$ cat src/rtl/led_anim_pkg.sv
// Shared encodings and pattern helpers for the LED animation scheduler.
// The pass lengths and pattern tables are kept here so that the top level holds only sequencing.
package led_anim_pkg;

    typedef enum logic [1:0] {
        MODE_WALK_LEFT  = 2'd0,
        MODE_WALK_RIGHT = 2'd1,
        MODE_BOUNCE     = 2'd2,
        MODE_FILL       = 2'd3
    } anim_mode_e;

    typedef enum logic [1:0] {
        ST_IDLE = 2'd0,
        ST_RUN  = 2'd1,
        ST_DONE = 2'd2
    } anim_state_e;

    localparam logic [4:0] PASS_LEN_WALK   = 5'd8;
    localparam logic [4:0] PASS_LEN_BOUNCE = 5'd14;
    localparam logic [4:0] PASS_LEN_FILL   = 5'd16;

    function automatic logic [3:0] last_step_idx(input anim_mode_e mode);
        logic [4:0] len;
        case (mode)
            MODE_WALK_LEFT:  len = PASS_LEN_WALK;
            MODE_WALK_RIGHT: len = PASS_LEN_WALK;
            MODE_BOUNCE:     len = PASS_LEN_BOUNCE;
            MODE_FILL:       len = PASS_LEN_FILL;
            default:         len = PASS_LEN_WALK;
        endcase
        len = len - 5'd1;
        return len[3:0];
    endfunction

    // Fill relies on 8-bit wrap: 1<<8 becomes 0 so 0-1 gives 0xFF, and 0xFF<<8 gives 0x00.
    function automatic logic [7:0] anim_pattern(input anim_mode_e mode, input logic [3:0] idx);
        logic [7:0] pat;
        case (mode)
            MODE_WALK_LEFT:  pat = 8'h01 << idx[2:0];
            MODE_WALK_RIGHT: pat = 8'h80 >> idx[2:0];
            MODE_BOUNCE: begin
                if (idx < 4'd8) pat = 8'h01 << idx[2:0];
                else            pat = 8'h01 << (4'd14 - idx);
            end
            MODE_FILL: begin
                if (idx < 4'd8) pat = (8'h01 << (idx + 4'd1)) - 8'h01;
                else            pat = 8'hFF << (idx - 4'd7);
            end
            default: pat = 8'h00;
        endcase
        return pat;
    endfunction

endpackage

$ cat src/rtl/led_anim_sched_tick_gen.sv
// Step prescaler: counts 0..period-1 while enabled and pulses tick on the last count.
// A period of 0 behaves as 1, so the tick then fires on every enabled cycle.
module anim_tick_gen #(
    parameter int PERIOD_W = 16
) (
    input  logic                clk,
    input  logic                rst,
    input  logic                en,
    input  logic [PERIOD_W-1:0] period,
    output logic                tick
);

    logic [PERIOD_W-1:0] count_r;
    logic [PERIOD_W-1:0] last_s;

    // Terminal count for the current period.
    always_comb begin
        last_s = {PERIOD_W{1'b0}};
        if (period == {PERIOD_W{1'b0}}) begin
            last_s = {PERIOD_W{1'b0}};
        end else begin
            last_s = period - PERIOD_W'(1);
        end
    end

    assign tick = en && (count_r == last_s);

    // Prescaler count, held at zero whenever disabled so each RUN entry starts at 0.
    always_ff @(posedge clk or posedge rst) begin
        if (rst) begin
            count_r <= {PERIOD_W{1'b0}};
        end else if (!en || tick) begin
            count_r <= {PERIOD_W{1'b0}};
        end else begin
            count_r <= count_r + PERIOD_W'(1);
        end
    end

endmodule

$ cat src/rtl/led_anim_sched.sv
// LED animation scheduler: IDLE/RUN/DONE sequencer driving a registered LED pattern.
// Configuration is captured at launch; the prescaler sub-module paces pattern steps.
module led_anim_sched
    import led_anim_pkg::*;
#(
    parameter int PERIOD_W = 16,
    parameter int WIDTH    = 8
) (
    input  logic                clk,
    input  logic                rst,
    input  logic                start,
    input  logic                stop,
    input  logic [1:0]          mode,
    input  logic [PERIOD_W-1:0] period,
    input  logic [3:0]          repeat_n,
    output logic [WIDTH-1:0]    led,
    output logic                busy,
    output logic                done,
    output logic                step_tick
);

    anim_state_e         state_r, next_state_s;
    anim_mode_e          mode_r;
    logic [PERIOD_W-1:0] period_r;
    logic [3:0]          repeat_r;
    logic [3:0]          step_idx_r;
    logic [3:0]          pass_cnt_r;
    logic [WIDTH-1:0]    led_r;
    logic                tick_s;
    logic                launch_s;
    logic                last_step_s;
    logic                finish_s;
    logic [3:0]          pass_next_s;

    anim_tick_gen #(.PERIOD_W(PERIOD_W)) u_tick_gen (
        .clk    (clk),
        .rst    (rst),
        .en     (state_r == ST_RUN),
        .period (period_r),
        .tick   (tick_s)
    );

    assign launch_s    = start && !stop;
    assign pass_next_s = pass_cnt_r + 4'd1;
    assign last_step_s = tick_s && (step_idx_r == last_step_idx(mode_r));
    assign finish_s    = last_step_s && (repeat_r != 4'd0) && (pass_next_s == repeat_r);

    // Next-state decode; stop always wins over start and over completion.
    always_comb begin
        next_state_s = state_r;
        case (state_r)
            ST_IDLE: begin
                if (launch_s) next_state_s = ST_RUN;
                else          next_state_s = ST_IDLE;
            end
            ST_RUN: begin
                if (stop)          next_state_s = ST_IDLE;
                else if (finish_s) next_state_s = ST_DONE;
                else               next_state_s = ST_RUN;
            end
            ST_DONE: next_state_s = ST_IDLE;
            default: next_state_s = ST_IDLE;
        endcase
    end

    // State register.
    always_ff @(posedge clk or posedge rst) begin
        if (rst) state_r <= ST_IDLE;
        else     state_r <= next_state_s;
    end

    // Configuration capture, step/pass tracking and the registered LED pattern.
    always_ff @(posedge clk or posedge rst) begin
        if (rst) begin
            mode_r     <= MODE_WALK_LEFT;
            period_r   <= {PERIOD_W{1'b0}};
            repeat_r   <= 4'd0;
            step_idx_r <= 4'd0;
            pass_cnt_r <= 4'd0;
            led_r      <= {WIDTH{1'b0}};
        end else begin
            case (state_r)
                ST_IDLE: begin
                    step_idx_r <= 4'd0;
                    pass_cnt_r <= 4'd0;
                    if (launch_s) begin
                        mode_r   <= anim_mode_e'(mode);
                        period_r <= period;
                        repeat_r <= repeat_n;
                        led_r    <= anim_pattern(anim_mode_e'(mode), 4'd0);
                    end else begin
                        led_r <= {WIDTH{1'b0}};
                    end
                end
                ST_RUN: begin
                    if (stop) begin
                        step_idx_r <= 4'd0;
                        pass_cnt_r <= 4'd0;
                        led_r      <= {WIDTH{1'b0}};
                    end else if (last_step_s) begin
                        step_idx_r <= 4'd0;
                        pass_cnt_r <= pass_next_s;
                        led_r      <= finish_s ? {WIDTH{1'b0}} : anim_pattern(mode_r, 4'd0);
                    end else if (tick_s) begin
                        step_idx_r <= step_idx_r + 4'd1;
                        led_r      <= anim_pattern(mode_r, step_idx_r + 4'd1);
                    end
                end
                ST_DONE: begin
                    step_idx_r <= 4'd0;
                    pass_cnt_r <= 4'd0;
                    led_r      <= {WIDTH{1'b0}};
                end
                default: begin
                    step_idx_r <= 4'd0;
                    pass_cnt_r <= 4'd0;
                    led_r      <= {WIDTH{1'b0}};
                end
            endcase
        end
    end

    assign led       = led_r;
    assign busy      = (state_r == ST_RUN);
    assign done      = (state_r == ST_DONE);
    assign step_tick = tick_s;

endmodule
$ cat config.mk
export PLATFORM = ihp-sg13g2
export DESIGN_NAME = led_anim_sched
export DESIGN_NICKNAME = d
export VERILOG_FILES = /design/src/rtl/led_anim_pkg.sv /design/src/rtl/led_anim_sched_tick_gen.sv /design/src/rtl/led_anim_sched.sv
export SDC_FILE = /design/constraint.sdc
export NUM_CORES = 1
export LEC_CHECK = 0
export BUFFER_PORTS_ARGS = -buffer_cell sg13g2_buf_2
export CAP_MARGIN = 0
export CORE_MARGIN = 17
export CORE_UTILIZATION = 40
export DETAILED_ROUTE_END_ITERATION = 10
export GPL_ROUTABILITY_DRIVEN = 0
export GPL_TIMING_DRIVEN = 0
export PLACE_DENSITY = 0.56
export SLEW_MARGIN = 20
export SYNTH_ARGS = -nofsm -noshare
export SYNTH_HDL_FRONTEND = slang
export SYNTH_SLANG_ARGS = --single-unit
$ cat constraint.sdc
create_clock -name clk -period 3.2 [get_ports clk]
set_clock_uncertainty 0.15 [all_clocks]
set_input_delay 0.48 -clock clk [delete_from_list [all_inputs] [get_ports clk]]
set_output_delay 0.48 -clock clk [all_outputs]
set_load 0.03 [all_outputs]
==> impl_metrics.ini <==
[yosys]
synth_area_mm2 = 0.007178
synth_seq_cells = 56
ys_seq_area_share_pct = 38.22
syn_area_per_cell_um2 = 14.77
syn_inst = 486
synthFlopType = dfrbpq_1
ys_types = 35
yosys_warnings = 1
synth_nets = 512

[timing]
finalCriticalPeriod_ns = 2.960
drv_slew = 0
relSlewSlack_pct = 85.72
fmax_mhz = 337.8
tightest_slew_ns = 0.3581
fin_crit_sh_pct = 92.51
timing.hold.ws_ns = 0.2008
rsz0062_at_grt = no
drv_fanout = 0
tns_ns = 0
hold_viol_final = 0
setup_viol_count_final = 0

[drt]
metal4_length_um = 437
wire_per_inst_um = 27.05
drt-total-wl_um = 15230
ant_nets = 0
wl_metal2_um = 7190
wl_metal3_um = 7507
via_count = 3686
drt_pre_antenna_iters = 5
route.detailed.drc = 0
drt-initial-drc-count = 168
routed_via_density = 6.547

[setup_path]
critPathKind = flip-flop to output port
r2r-start = period_r[4]$_DFFE_PP0P_
crit_arrival_ns = 2.33
crit_fanout = 8
required_ns = 2.57
rrSetupSlack_ns = 0.34
endpoint_kind = output port
r2r_cells = 13
cp-startpoint = period_r[4]$_DFFE_PP0P_
cp-start-kind = flip-flop

[global_routing]
grt_pass1_wl_um = 24710
grt_util_all_layers_pct = 7.575
overflow = 0
antenna_found_initial = 0
grt_pass1_vias = 3786
grt_max_degree = 9

[run_status]
status = completed

[power_and_ir_drop]
p_total_uw = 1646
powerDensity_mw_per_mm2 = 209.3
p_leak_uw = 0.6045
ir_drop_v = 0.002772

[die]
die_w_um = 168.0
initial_core_util_pct = 41.85
well_tap_count = 0
die_area_mm2 = 0.02821
die_y_um = 168.0
rows = 34
ios = 37
core_mm2 = 0.01715

[cts]
clk_latency_ns = 0.24
cts_tree = done
cts_root_buf = buf_4
cts-resized-gates = 0
numClockSinks = 56
cts_buffers = 9
cts_hold_buf = 0
cts_buffer_depth = 2
clk_pin_slew_ns = 0.06
cts_max_level = 3

[placed_design]
io_buffers = 36
dp_hpwl_um = 11940
dp.cells = 553

[finish]
final_common_cell = buf_1
syn2layout_area_growth_pct = 9.606
finish.cell_count_without_fillers = 563
fin_nets = 591
final_cell_mix = buf_1 (57), dfrbpq_1 (56), nor2_1 (54)
insertedDiodeCount = 0
fin_util_pct = 45.87
drive_gt1_share_pct = 12.26

[worst_hold_path]
min_from = repeat_r[3]$_DFFE_PP0P_
min_path_cells = 1
min_path_type = flip-flop to flip-flop

[job]
drv_cap = 0
[flip-flops by register name, indices dropped and copies added (netlist names)]
| register | cells |
|---|---|
| period_r | 16 |
| u_tick_gen.count_r | 16 |
| led | 8 |
| pass_cnt_r | 4 |
| repeat_r | 4 |
| step_idx_r | 4 |
| mode_r | 2 |
| state_r | 2 |
[routing by layer]
| layer | GRT usage [%] | share of wire [%] | up-vias |
|---|---|---|---|
| Metal5 | 0.1625 | 0.62 | - |
| Metal1 | - | - | 1874 |
| Metal2 | 17.56 | 47 | 1714 |
| Metal4 | 0.1611 | 2.9 | 4 |
| Metal3 | 12.91 | 49 | 94 |
[final timing paths]
| path | endpoint |
|---|---|
| setup / recovery | step_tick |
| hold / removal | repeat_r[3]$_DFFE_PP0P_ |
| setup reg to reg | pass_cnt_r[0]$_DFFE_PP0P_ |
| hold reg to reg | repeat_r[3]$_DFFE_PP0P_ |
| max in group asynchronous | pass_cnt_r[1]$_DFFE_PP0P_ |
| min in group asynchronous | u_tick_gen.count_r[3]$_DFF_PP0_ |
[power by group]
part	internal (µW)	switching (µW)	total, µW
Clock	104	156	260
Combinational	146	187	333
Sequential	1020	33.3	1050
[through the flow]
step           instance area (µm²)  setup slack (ns)
3_3_place_gp                  7504            0.5275
5_1_grt                       7867           0.07689
2_1_floorplan                 7178            0.9785
6_report                      7867            0.2396
4_1_cts                       7860            0.1257
3_5_place_dp                  7729            0.2503
[cell families (layout without fill, tap and decap cells)]
family / after synthesis / in the layout / share of synthesized area, %
DFF: 56 / 56 / 38.22
muxes: 34 / 34 / 8.620
and+or+nand+nor: 228 / 228 / 29.32
xor gates and xnor gates: 34 / 34 / 6.876
AOI/OAI and AO/OA: 72 / 72 / 9.982
buffers and inverters: 62 / 139 / 6.977
[worst max-delay path: stages (launching register included)]
cell	delay, ns
dfrbpq_1	0.24
nor4_2	0.20
buf_1	0.22
and2_1	0.13
buf_4	0.09
buf_1	0.17
mux2_1	0.22
a21oi_1	0.09
nand4_1	0.13
or4_1	0.27
nor2_1	0.17
buf_2	0.17
[layout make-up]
class	count	area (µm²)
fill	1083	9282
multi-input combinational	368	3934
sequential	56	2743
timing repair buffer	68	558.8
buffer	39	375.6
clock buffer	9	130.6
inverter	23	125.2
[what timing repair did]
item,in CTS,in global routing
setup endpoints to repair,0,2
hold endpoints to repair,0,0
setup buffers,0,1
[Yosys cell counts (2+ instances only)]
library cell / n / area [µm²]
buf_4: 6 / 87.09
nor2b_1: 9 / 81.65
a22oi_1: 7 / 75.94
and2_1: 15 / 136.1
nand2b_1: 13 / 117.9
nor3_1: 18 / 163.3
buf_1: 25 / 181.4
nor4_2: 5 / 108.9
a221oi_1: 6 / 87.09
and3_1: 5 / 63.50
nor2_1: 54 / 391.9
nor4_1: 6 / 65.32
o21ai_1: 29 / 263.1
nand2_2: 3 / 32.66
xnor2_1: 20 / 290.3
buf_8: 2 / 47.17
inv_1: 23 / 125.2
or3_1: 7 / 88.91
nand2_1: 40 / 290.3
a21oi_1: 26 / 235.9
or2_1: 4 / 36.29
nand4_1: 18 / 196.0
nand3_1: 20 / 181.4
mux2_1: 33 / 598.8
a21o_1: 2 / 25.40
nand3b_1: 5 / 63.50
dfrbpq_1: 56 / 2743
buf_2: 5 / 45.36
and4_1: 5 / 72.58
xor2_1: 14 / 203.2
Power figures use the tool's default switching activity.
